## src/rtl/uart_rx_frame_check.sv

```systemverilog
// UART receive framing engine: oversampled 2-of-3 majority bit recovery,
// LSB-first word assembly, start-glitch / parity / stop checking in one FSM.
module uart_rx_frame_check #(
  parameter int unsigned DATA_WIDTH = 8,
  parameter int unsigned PRESCALE_W = 6
) (
  input  logic                  CLK,
  input  logic                  RST,
  input  logic                  RX_IN,
  input  logic [PRESCALE_W-1:0] prescale,
  input  logic                  PAR_EN,
  input  logic                  PAR_TYP,
  output logic [DATA_WIDTH-1:0] P_DATA,
  output logic                  data_valid,
  output logic                  par_err,
  output logic                  stp_err,
  output logic                  str_glitch
);

  typedef enum logic [2:0] {IDLE, START, DATA, PARITY, STOP} state_t;

  localparam logic [PRESCALE_W-1:0] ONE = PRESCALE_W'(1);

  state_t                  state, state_next;
  logic [PRESCALE_W-1:0]   presc_q;
  logic                    par_en_q, par_typ_q;
  logic [PRESCALE_W-1:0]   edge_cnt;
  logic [3:0]              bit_cnt;
  logic [DATA_WIDTH-1:0]   word;
  logic                    s0, s1, sampled_bit;

  logic [PRESCALE_W-1:0]   half;
  logic                    at_s0, at_s1, at_s2, end_bit;
  logic                    vote, bit_val, exp_par;
  logic                    dv_next, pe_next, se_next, sg_next;

  always_comb begin
    half    = presc_q >> 1;
    at_s0   = (edge_cnt == half - ONE);
    at_s1   = (edge_cnt == half);
    at_s2   = (edge_cnt == half + ONE);
    end_bit = (edge_cnt == presc_q - ONE);
    vote    = (s0 & s1) | (s0 & RX_IN) | (s1 & RX_IN);
    // At P=4 the third sample lands on end-of-bit, so the vote is used before it is registered
    bit_val = at_s2 ? vote : sampled_bit;
    exp_par = par_typ_q ? ~^word : ^word;
  end

  always_comb begin
    state_next = state;
    dv_next    = 1'b0;
    pe_next    = 1'b0;
    se_next    = 1'b0;
    sg_next    = 1'b0;
    unique case (state)
      IDLE: begin
        if (!RX_IN) state_next = START;
      end
      START: begin
        if (end_bit) begin
          if (bit_val) begin
            sg_next    = 1'b1;
            state_next = IDLE;
          end else begin
            state_next = DATA;
          end
        end
      end
      DATA: begin
        if (end_bit && (bit_cnt == 4'(DATA_WIDTH - 1)))
          state_next = par_en_q ? PARITY : STOP;
      end
      PARITY: begin
        if (end_bit) begin
          if (bit_val != exp_par) begin
            pe_next    = 1'b1;
            state_next = IDLE;
          end else begin
            state_next = STOP;
          end
        end
      end
      STOP: begin
        if (end_bit) begin
          if (bit_val) dv_next = 1'b1;
          else         se_next = 1'b1;
          state_next = IDLE;
        end
      end
      default: state_next = IDLE;
    endcase
  end

  always_ff @(posedge CLK or negedge RST) begin
    if (!RST) begin
      state       <= IDLE;
      presc_q     <= '0;
      par_en_q    <= 1'b0;
      par_typ_q   <= 1'b0;
      edge_cnt    <= '0;
      bit_cnt     <= '0;
      word        <= '0;
      s0          <= 1'b0;
      s1          <= 1'b0;
      sampled_bit <= 1'b0;
      P_DATA      <= '0;
      data_valid  <= 1'b0;
      par_err     <= 1'b0;
      stp_err     <= 1'b0;
      str_glitch  <= 1'b0;
    end else begin
      state      <= state_next;
      data_valid <= dv_next;
      par_err    <= pe_next;
      stp_err    <= se_next;
      str_glitch <= sg_next;
      if (dv_next) P_DATA <= word;

      if (state == IDLE) begin
        bit_cnt <= '0;
        // The detecting cycle is edge 0, so the first START cycle is edge 1
        if (!RX_IN) begin
          edge_cnt  <= ONE;
          presc_q   <= prescale;
          par_en_q  <= PAR_EN;
          par_typ_q <= PAR_TYP;
        end else begin
          edge_cnt  <= '0;
        end
      end else begin
        edge_cnt <= end_bit ? '0 : edge_cnt + ONE;
        if (at_s0) s0 <= RX_IN;
        if (at_s1) s1 <= RX_IN;
        if (at_s2) sampled_bit <= vote;
        if (end_bit && (state == DATA)) begin
          word    <= {bit_val, word[DATA_WIDTH-1:1]};
          bit_cnt <= bit_cnt + 4'd1;
        end
      end
    end
  end

endmodule

```

## config.mk

```make
export PLATFORM = ihp-sg13g2
export DESIGN_NAME = uart_rx_frame_check
export DESIGN_NICKNAME = d
export VERILOG_FILES = /design/src/rtl/uart_rx_frame_check.sv
export SDC_FILE = /design/constraint.sdc
export NUM_CORES = 1
export LEC_CHECK = 0
export CAP_MARGIN = 20
export CORE_MARGIN = 20
export CORE_UTILIZATION = 28
export CTS_CLUSTER_SIZE = 5
export DETAILED_ROUTE_END_ITERATION = 8
export DONT_BUFFER_PORTS = 1
export PLACE_DENSITY = 0.54
export SYNTH_ARGS = -nofsm -noshare
export SYNTH_HDL_FRONTEND = slang
export SYNTH_SLANG_ARGS = --single-unit
```

## constraint.sdc

```tcl
create_clock -name CLK -period 1.6 [get_ports CLK]
set_clock_uncertainty 0.05 [all_clocks]
set_input_delay 0.32 -clock CLK [delete_from_list [all_inputs] [get_ports CLK]]
set_output_delay 0.32 -clock CLK [all_outputs]
set_load 0.02 [all_outputs]
```

# Word level (Yosys, flattened, before mapping)
# Cells that the tools add are included.
totals:
  output_inout_bits: 12
  in_bits: 11
  regBits: 44
  wordCells: 79
classes:
  n_reduce_logical: 11
  n_addsub: 5
  n_eq_ne: 15
  muxes: 26
  n_bitwise: 7
op_table:
  columns: ["operator", "n"]
  rows:
  - ["3-bit 2-to-1 mux", 7]
  - ["6-bit equality test", 3]
  - ["3-bit one-hot mux with 5 select lines", 1]
  - ["1-bit 2-to-1 mux", 13]
  - ["6-bit 2-to-1 mux", 2]
  - ["2-bit inequality test (second input constant)", 5]
  - ["4-bit 2-to-1 mux", 2]
  - ["2-bit AND reduction", 4]
  - ["8-bit XNOR reduction", 1]
  - ["8-bit XOR reduction", 1]
  - ["5-bit by 1-bit adder with 6-bit output (second input constant)", 1]
  - ["6-bit by 1-bit adder with 6-bit output (second input constant)", 1]
  - ["3-bit by 2-bit equality test with 1-bit output (second input constant)", 2]
  - ["6-bit by 5-bit equality test with 1-bit output", 1]
  - ["5-bit by 1-bit subtractor with 6-bit output (second input constant)", 1]
  - ["6-bit by 1-bit subtractor with 6-bit output (second input constant)", 1]
  - ["5-bit AND reduction", 1]
  - ["4-bit by 1-bit adder with 4-bit output (second input constant)", 1]
  - ["4-bit by 3-bit equality test with 1-bit output (second input constant)", 1]
  - ["1-bit bitwise AND", 3]
  - ["3-bit by 1-bit equality test with 1-bit output (second input constant)", 1]
  - ["3-bit equality test (second input constant)", 1]
  - ["3-bit zero test", 1]
  - ["1-bit logical AND", 2]
  - ["other kinds (5)", 7]

# Longest topological paths before layout
# Gate-level depths: netlist of the first run.
depth:
  depth_word: 8
  depth_mapped: 11
  mapped_depth_nobuf: 7

# Worst setup path before layout of the first run
# OpenSTA, ideal clock, no wires.
synth_path:
  kind: "reg2reg"
  start: "register presc_q[2]"
  end: "register bit_cnt[2]"
  slack_ns: 0.045
  t_required_ns: 1.418
  period_less_slack_ns: 1.555
  setup_ns: 0.132
  arrival_ns: 1.373
  path_stages_with_launch: 12
  n_path_buf: 4
  path_cell_list: "dfrbpq_1 > buf_8 > nor3_2 > nor2b_1 > mux2_1 > or3_1 > buf_4 > or4_1 > buf_4 > buf_16 > o21ai_1 > a21oi_1"
synth_between:
  elab_chain_len: 4
synth_lines:
  columns: ["element", "line_no", "text"]
  rows:
  - ["from (decl)", "25", "logic [PRESCALE_W-1:0] presc_q;"]
  - ["from (signal assigned)", "124", "presc_q <= prescale;"]
  - ["6-bit by 1-bit subtractor with 6-bit output", "42", "end_bit = (edge_cnt == presc_q - ONE);"]
  - ["6-bit equality test", "42", null]
  - ["1-bit logical AND", "135", "if (end_bit && (state == DATA)) begin"]
  - ["2-bit nonzero test (no source line)", null, null]
  - ["to (signal assigned)", "137", "bit_cnt <= bit_cnt + 4'd1;"]
  - ["to (decl)", "28", "logic [3:0] bit_cnt;"]
# No other way between the ends.
# A chain may end at the register's enable or synchronous reset.

# Final worst setup path of the first run
layout_path:
  start: "register presc_q[5]"
  end: "register bit_cnt[3]"
# Same word-level chain as after synthesis.

==> results of run 1 <==
-- power breakdown --
| group | switching, W | internal (W) |
|---|---|---|
| clock network | 0.000250 | 0.000214 |
| logic | 0.000500 | 0.000573 |
| registers | 0.000177 | 0.00182 |
| total | 0.000927 | 0.00261 |
-- critical path, delay by kind of cell (launching register included) --
| family | cells | cell delay [ps] |
|---|---|---|
| AO/OA/AOI/OAI | 1 | 70 |
| XOR/XNOR | 1 | 120 |
| buffers and inverters | 1 | 100 |
| flip-flops | 1 | 220 |
| multiplexers | 2 | 290 |
| AND/OR/NAND/NOR | 3 | 530 |
-- per-stage QoR --
| stage | setup WS [ps] | utilization, % | hold WS [ps] | cell area, um^2 | instances |
|---|---|---|---|---|---|
| 3_5_place_dp | 49.5 | 28.7 | 263 | 4280 | 236 |
| 2_1_floorplan | 45.1 | - | 237 | 4300 | 223 |
| 6_report | 88.2 | 29.9 | 136 | 4470 | 249 |
| 5_1_grt | 2.82 | 29.9 | 124 | 4470 | 249 |
| 3_3_place_gp | 42.1 | 28.7 | 257 | 4280 | 236 |
| 4_1_cts | 1.80 | 29.8 | 141 | 4450 | 249 |
-- state kept, by name, summed over array words and instances (netlist names) --
signal / flops
str_glitch: 1
par_err: 1
s1: 1
stp_err: 1
word: 8
state: 3
sampled_bit: 1
data_valid: 1
s0: 1
bit_cnt: 4
par_typ_q: 1
P_DATA: 8
edge_cnt: 6
presc_q: 6
par_en_q: 1
-- layer usage --
| metal | vias up | GRT usage (%) | wire (um) |
|---|---|---|---|
| Metal1 | 845 | - | - |
| Metal3 | 4 | 6.01 | 3030 |
| Metal5 | - | 0 | 0 |
| Metal4 | 0 | 0 | 41 |
| Metal2 | 686 | 8.69 | 3430 |
-- area by class of cell --
| class | count | area share [%] |
|---|---|---|
| Timing Repair Buffer | 25 | 5.04 |
| Clock inverter | 4 | 0.487 |
| Sequential cell | 44 | 48.5 |
| Multi-Input combinational cell | 157 | 41.8 |
| Inverter | 10 | 1.22 |
| Clock buffer | 9 | 2.92 |
-- final timing paths --
| kind | cells after the start | slack, ps | startpoint | endpoint |
|---|---|---|---|---|
| hold reg to reg | 2 | 280 | bit_cnt[2] | bit_cnt[2] |
| max in group asynchronous | 0 | 1320 | RST | word[3] |
| min in group CLK | 2 | 150 | prescale[3] | presc_q[3] |
| setup / recovery | 8 | 90 | presc_q[5] | bit_cnt[3] |
| hold / removal | 0 | 140 | RST | edge_cnt[1] |
| setup reg to reg | 8 | 90 | presc_q[5] | bit_cnt[3] |
-- cell families after synthesis --
family | Yosys count | share of synthesized area (%)
compound gates | 24 | 5.15
mux | 31 | 13.5
simple gates | 77 | 16.3
xor+xnor | 25 | 8.45
flops | 44 | 50.2
buf+inv | 22 | 6.42
-- timing repair --
item / in CTS / in global routing
setup endpoints to repair: 1 / 20
gates cloned: 0 / 0
resized for setup: 1 / 8
pin swaps: 1 / 3
-- cell usage in the layout (no fill, tap or decap) --
| master | Yosys | routed |
|---|---|---|
| dfrbpq_1 | 44 | 38 |
| mux2_1 | 22 | 22 |
| nor2_1 | 21 | 21 |
| buf_1 | 2 | 18 |
| xnor2_1 | 17 | 17 |
| inv_1 | 10 | 14 |
| o21ai_1 | 14 | 14 |
| nor2b_1 | 12 | 12 |
| buf_4 | 4 | 12 |
| nand2_1 | 11 | 10 |
| mux2_2 | 9 | 9 |
| xor2_1 | 8 | 8 |
| a21oi_1 | 8 | 8 |
| dfrbpq_2 | 0 | 6 |
| nand3_1 | 5 | 5 |
| nand4_1 | 5 | 5 |
| nor3_1 | 5 | 5 |
| nand2b_1 | 4 | 4 |
| nor4_1 | 4 | 4 |
| or3_1 | 4 | 4 |
| buf_2 | 1 | 3 |
| a22oi_1 | 2 | 2 |
| and4_1 | 2 | 2 |
| nand3b_1 | 2 | 2 |
| nor3_2 | 1 | 1 |
| nand2_2 | 0 | 1 |
| or4_1 | 1 | 1 |
| buf_8 | 4 | 1 |
==> impl_results.md, run 1 <==
* CTS tree: built
* Vias in the first global route at 1649
* # Taps at 0
* Post-CTS Hold Fix Bufs at 0
* GRT Total Usage at 3.60%
* Synth Instances at 223
* Synth area leaders: dfrbpq_1 (50%), mux2_1 (9.3%), xnor2_1 (5.7%)
* Share of the yosys chip area belonging to registers at 50.2%
* Row cnt at 32
* Core ar. at 0.0149 mm^2
* Die H at 164 um
* Port bufs at 0
* Area grow syn2layout at 3.97%
* Initial DRC count at 64
* Clock root cell: buf_4
* First-pass iteration count of the detailed router at 3
* Max-fanout violation count at 0
* Largest net degree at the start of global routing at 45
* WS Path Type: reg2reg
* Register area at 0.00217 mm^2
* DIE WIDTH at 164 um
* Pleak at 672 nW
* Tightest Hold Check Type: in2async
* Clk pin slew, worst setup/hold paths at 50 ps
* Crit-path max cell delay at 220 ps
* Commonest cells post-synth: dfrbpq_1 (44), mux2_1 (22), nor2_1 (21)
* Post-synth top area share at 50.2%
* CP startpoint kind: flip-flop
* Synth Flop Type: dfrbpq_1
* Clk sinks at 44
* Htree depth at 3
* Worst Max-Slew Pin Slew at 353 ps
* Hold Fails Final Rpt at 0
* Critical Path AT at 1570 ps
* Final max-slew violation count at 0
* Setup TNS Final at 0 ps
* GRT Residual Overflow at 0
* Required time of the critical path at 1650 ps
* Filler cells at 984
* Setup Viol. Count Final at 0
* Final #Nets at 258
* Max Fclk at 661 MHz
* Crit Path Max Fanout at 7
* Routability congestion estimate at 0.461
* Power per cell area at 792 mW/mm^2
* Layout cell share with drive strength beyond 1 at 13.3%
* Initial antenna violation count at 0
* WL/cell at 26.1 um
* Average size of a mapped cell at 19.3 um^2
* Tot Pwr at 0.00354 W
* Initial Util at 28.8%
* Vias per cell at 6.16
* RSZ-0062 raised after global routing: no
* Global-route wire length before repair at 10400 um
* Area leader, netlist: dfrbpq_1
* Antenna-violating nets left at 0
* Final min period at 1510 ps
* Cell area after synthesis at 0.00430 mm^2
* # IOs at 23
* Seq cells post-synth at 44
* Post-CTS setup buffer count at 0
* Worst slew margin at 85.9%
* Post-route clock period utilization at 94.5%
* Dpl hpwl at 4760 um
* Unique cell type count in the Yosys netlist at 27
* Crit-path slowest cell: dfrbpq_2
* Latest clock arrival within the worst-skew pair at 240 ps
* Cell Chain, Critical Path: xnor2_1 > mux2_1 > mux2_1 > or3_1 > or4_1 > buf_4 > or3_1 > a21oi_1
* Total of max-cap violations at 0
* Num CTS Buffers at 9
* Die Footprint at 0.0269 mm^2
* Cell with the most instances after synthesis: dfrbpq_1
* Status: finished, final reports clean
* Yosys warnings at 1
* Maximum clock insertion buffer count at 2
* Drt drc at 0
* Diodes inserted at 0
* Worst vdd ir at 6960 uV
* CP Capture Type: flip-flop
* Via count at 1535
* Post-Route WL at 6500 um
* Area occupied by multi-input gates at 0.00187 mm^2
* Syn_nets at 234
No activity file was read; power rests on OpenSTA's default activity.
==> run 2: changes to the inputs <==
- REMOVE_ABC_BUFFERS: default -> 1
==> impl_results.md, run 2 (synthesis gave the netlist of run 1 again) <==
* Via count at 1549 (+0.91%)
* Tot Pwr at 0.00357 W (+0.80%)
* Diodes inserted at 0 (unchanged)
* Post-route clock period utilization at 94.3% (-0.15 points)
* WL/cell at 25.3 um (-3.0%)
* Worst reg-to-reg setup slack at 90 ps (about the same)
* Final #Nets at 259 (+0.39%)
* Clk pin slew, worst setup/hold paths at 50 ps (about the same)
* Routability congestion estimate at 0.487 (+5.5%)
* Worst slew margin at 85.2% (-0.72 points)
* Latest clock arrival within the worst-skew pair at 230 ps (about the same)
* CP startpoint kind: flip-flop
* Drt drc at 0 (unchanged)
* CP Capture Type: flip-flop
* Pre-CTS WS at 6.45 ps (-43.1 ps)
* # IOs at 23 (unchanged)
* Status: finished, final reports clean
* Pleak at 673 nW (+0.15%)
* Core ar. at 0.0149 mm^2 (unchanged)
* Maximum clock insertion buffer count at 2 (unchanged)
* Critical Path AT at 1560 ps (about the same)
* Required time of the critical path at 1650 ps (about the same)
* Crit Path Max Fanout at 8 (+1)
* Initial DRC count at 57 (-11%)
* Num CTS Buffers at 9 (unchanged)
* Final max-slew violation count at 0 (unchanged)
* Dpl hpwl at 4690 um (-1.4%)
* Final Cell Area at 0.00450 mm^2 (+0.69%)
* Reg2Reg Depth at 9 (+1)
* Post-CTS Hold Fix Bufs at 0 (unchanged)
* Commonest non-fill, non-tap cell in the layout: dfrbpq_1
* Area grow syn2layout at 4.69%
* Max-fanout violation count at 0 (unchanged)
* Worst vdd ir at 9790 uV (+41%)
* Worst Max-Slew Pin Slew at 371 ps (+18.1 ps)
* # Taps at 0 (unchanged)
* Wire length on Metal4 at 36 um (-12%)
* Most frequent cells in the layout: dfrbpq_1 (39), nor2_1 (21), mux2_1 (21)
* Total of max-cap violations at 0 (unchanged)
* GRT Residual Overflow at 0 (unchanged)
* Vias per cell at 6.20 (+0.51%)
* Initial antenna violation count at 0 (unchanged)
* Vias in the first global route at 1593 (-3.4%)
* First-pass iteration count of the detailed router at 4 (+1)
* DIE WIDTH at 164 um (unchanged)
* CP startpoint: presc_q[2]
* Tightest Hold Check Type: in2async
* Final min period at 1510 ps (-2.36 ps)
* Metal3 wire length at 2980 um (-1.5%)
* CTS tree: built
* GRT Total Usage at 3.35% (-0.25 points)
* R2R Path End: bit_cnt[1]
* Power per cell area at 793 mW/mm^2 (+0.11%)
* Max Fclk at 662 MHz (+0.16%)
* Die Footprint at 0.0269 mm^2 (unchanged)
* Placed Area at 0.00427 mm^2 (-0.13%)
* Global-route wire length before repair at 9840 um (-5.6%)
* Top flop regs: P_DATA (8), word (8)
* Port bufs at 0 (unchanged)
* Clk sinks at 44 (unchanged)
* Antenna-violating nets left at 0 (unchanged)
* Layout cell share with drive strength beyond 1 at 14.0% (+0.75 points)
* Largest net degree at the start of global routing at 45 (unchanged)
* Htree depth at 3 (unchanged)
* Hold Fails Final Rpt at 0 (unchanged)
* Metal2 WL at 3310 um (-3.5%)
* FF-to-FF Start: presc_q[2]
* Die H at 164 um (unchanged)
* Crit path to: bit_cnt[1]
* Row cnt at 32 (unchanged)
* Clock root cell: buf_4
* Setup ws final at 90.5 ps (+2.36 ps)
* Post-Route WL at 6330 um (-2.6%)
* WS Path Type: reg2reg
* Setup Viol. Count Final at 0 (unchanged)
* Initial Util at 28.8% (unchanged)
run 2: metal layers:
layer | track usage (%) | share of wire, %
Metal5 | 0 | 0
Metal4 | 0 | 0.57
Metal2 | 7.80 | 52
Metal3 | 5.81 | 47
run 2: what timing repair did:
action,CTS,global route
setup buffers,0,3
resized for setup,1,12
pin swaps,0,3
setup endpoints to repair,2,21
run 2: worst min path at each step:
| stage | cells past startpoint | end | from | slack (ps) |
|---|---|---|---|---|
| after floorplan | 1 | state[1] | state[2] | 240 |
| after detailed placement | 2 | bit_cnt[2] | bit_cnt[2] | 260 |
| after global placement | 2 | bit_cnt[2] | bit_cnt[2] | 260 |
| after global routing | 0 | presc_q[4] | RST | 130 |
| final | 0 | presc_q[4] | RST | 140 |
| after CTS | 0 | presc_q[4] | RST | 150 |
run 2: through the flow:
stage / util, % / cells / setup TNS [ps] / hold WS, ps
floorplan: - / 211 / -758 / 237
global placement: 28.6 / 234 / 0 / 257
detailed placement: 28.6 / 234 / 0 / 263
CTS: 29.7 / 247 / 0 / 145
global route: 30.1 / 250 / -6.39 / 132
finish: 30.1 / 250 / 0 / 137
run 2: power by group:
part           switching [W]  internal (W)
Combinational       0.000527      0.000593
Sequential          0.000164       0.00182
Clock               0.000247      0.000214
Total               0.000938       0.00263
run 2: final cells by class:
class	count	area [um^2]
fillers	981	10400
flip-flops and latches	44	2160
multi-input cells	157	1880
repair buffers	26	245
clock buffers	9	131
inverters	10	54.4
clock inverters	4	21.8
run 2: worst max-delay path, cell delays in order, from the launching register on:
cell,delay [ps]
dfrbpq_2,210
buf_8,90
nor2b_2,110
mux2_1,110
a21oi_1,70
or3_1,190
or4_1,230
buf_4,110
or3_1,130
a21oi_1,70
==> run 3: changes to the inputs <==
- PLACE_DENSITY: 0.54 -> default
- PLACE_DENSITY_LB_ADDON: default -> 0.05
- SLEW_MARGIN: default -> 20
==> impl_results.md, run 3 (synthesis gave the netlist of run 1 again) <==
* Top flop regs: P_DATA (8), word (8)
* Post-CTS Hold Fix Bufs at 0 (unchanged)
* Metal2 WL at 4200 um (+27%)
* DIE WIDTH at 164 um (unchanged)
* Max-fanout violation count at 0 (unchanged)
* Antenna-violating nets left at 0 (unchanged)
* Largest net degree at the start of global routing at 45 (unchanged)
* Global-route wire length before repair at 11400 um (+16%)
* Vias per cell at 6.14 (-0.97%)
* Required time of the critical path at 1660 ps (about the same)
* Dpl hpwl at 5330 um (+14%)
* Routability congestion estimate at 0.468 (-3.9%)
* Crit-path slowest cell: or4_1
* Clk pin slew, worst setup/hold paths at 50 ps (about the same)
* Tightest Hold Check Type: in2async
* Clk sinks at 44 (unchanged)
* Maximum clock insertion buffer count at 2 (unchanged)
* Htree depth at 3 (unchanged)
* Worst vdd ir at 7400 uV (-24%)
* WL/cell at 28.1 um (+11%)
* Max Fclk at 639 MHz (-3.6%)
* Num CTS Buffers at 9 (unchanged)
* Initial Util at 28.8% (unchanged)
* Final Cell Area at 0.00465 mm^2 (+3.3%)
* Hold Fails Final Rpt at 0 (unchanged)
* Final min period at 1570 ps (+56.3 ps)
* Final Core Density at 31.1% (+1.0 points)
* Critical Path AT at 1620 ps (+60 ps)
* GRT Residual Overflow at 0 (unchanged)
* Port bufs at 0 (unchanged)
* Worst slew margin at 82.7% (-2.5 points)
* First-pass iteration count of the detailed router at 4 (unchanged)
* Placed Area at 0.00430 mm^2 (+0.55%)
* Die Footprint at 0.0269 mm^2 (unchanged)
* Initial DRC count at 74 (+30%)
* Post-Route WL at 7450 um (+18%)
* Clock root cell: buf_4
* Crit Path Max Fanout at 8 (unchanged)
* Worst Max-Slew Pin Slew at 434 ps (+63.0 ps)
* Row cnt at 32 (unchanged)
* Most frequent cells in the layout: dfrbpq_1 (39), buf_1 (32), mux2_1 (21)
* Latest clock arrival within the worst-skew pair at 230 ps (about the same)
* RSZ-0062 raised after global routing: yes
* CP startpoint kind: flip-flop
* Top routing layer in use: Metal4
* # Taps at 0 (unchanged)
* Metal3 wire length at 3170 um (+6.1%)
* # IOs at 23 (unchanged)
* Status: finished, final reports clean
* Crit-path max cell delay at 240 ps (about the same)
* Pleak at 659 nW (-2.0%)
* Die H at 164 um (unchanged)
* Final max-slew violation count at 0 (unchanged)
* Initial antenna violation count at 0 (unchanged)
* Area grow syn2layout at 8.15%
* Layout cell share with drive strength beyond 1 at 15.1% (+1.1 points)
* CP startpoint: presc_q[2]
* Setup Viol. Count Final at 0 (unchanged)
* WP buf/inv at 2 (unchanged)
* WS Path Type: reg2reg
* CP top delay family: simple AND/OR/NAND/NOR gates
* Cell Chain, Critical Path: nor3_2 > nor2b_2 > mux2_1 > or3_1 > or4_1 > buf_4 > buf_8 > mux2_2
* Diodes inserted at 0 (unchanged)
* Drt drc at 0 (unchanged)
* Power per cell area at 797 mW/mm^2 (+0.60%)
* Total of max-cap violations at 0 (unchanged)
* Commonest non-fill, non-tap cell in the layout: dfrbpq_1
* Via count at 1626 (+5.0%)
* GRT Total Usage at 3.88% (+0.52 points)
* Wire length on Metal4 at 91 um (+150%)
* Pre-CTS WS at -85.3 ps (-91.8 ps)
* Final #Nets at 274 (+5.8%)
* FF-to-FF Start: presc_q[2]
* Post-route clock period utilization at 97.9% (+3.5 points)
* Core ar. at 0.0149 mm^2 (unchanged)
* CP Capture Type: flip-flop
* Vias in the first global route at 1721 (+8.0%)
* Setup ws final at 34.3 ps (-56.3 ps)
* CTS tree: built
## run 3: power breakdown
group | switching [W] | internal (W) | total [W]
Combinational | 0.000613 | 0.000642 | 0.00126
Sequential | 0.000152 | 0.00182 | 0.00197
Clock | 0.000266 | 0.000215 | 0.000481
Total | 0.00103 | 0.00267 | 0.00371
## run 3: worst paths after layout
kind | end | slack (ps) | cells after the start
max in group asynchronous | word[4] | 1320 | 0
setup / recovery | word[4] | 30 | 8
hold reg to reg | bit_cnt[2] | 280 | 2
min in group CLK | presc_q[3] | 150 | 2
hold / removal | edge_cnt[2] | 140 | 0
setup reg to reg | word[4] | 30 | 8
## run 3: layout make-up
class	count	area, um^2
timing repair buffer	41	374
clock inverter	4	21.8
clock buffer	9	131
multi-input combinational	157	1900
sequential	44	2160
inverter	10	54.4
fill	992	10300
## run 3: metal layers
metal,GRT usage [%],vias up
Metal5,0,-
Metal4,0,0
Metal3,5.95,23
Metal2,10.0,726
Metal1,-,877
## run 3: stage by stage
stage / setup TNS [ps] / power [W] / hold slack [ps] / std cells
floorplan: -758 / 0.00275 / 237 / 211
global placement: -781 / 0.00311 / 251 / 240
detailed placement: -792 / 0.00311 / 262 / 240
CTS: -4.13 / 0.00368 / 137 / 258
global route: -769 / 0.00391 / 133 / 265
finish: 0 / 0.00371 / 140 / 265
## run 3: timing repair
| item | CTS | global route |
|---|---|---|
| gates cloned | 0 | 0 |
| setup endpoints to repair | 21 | 22 |
| pin swaps | 3 | 7 |
| gates resized for setup | 8 | 13 |
| setup buffers | 5 | 7 |
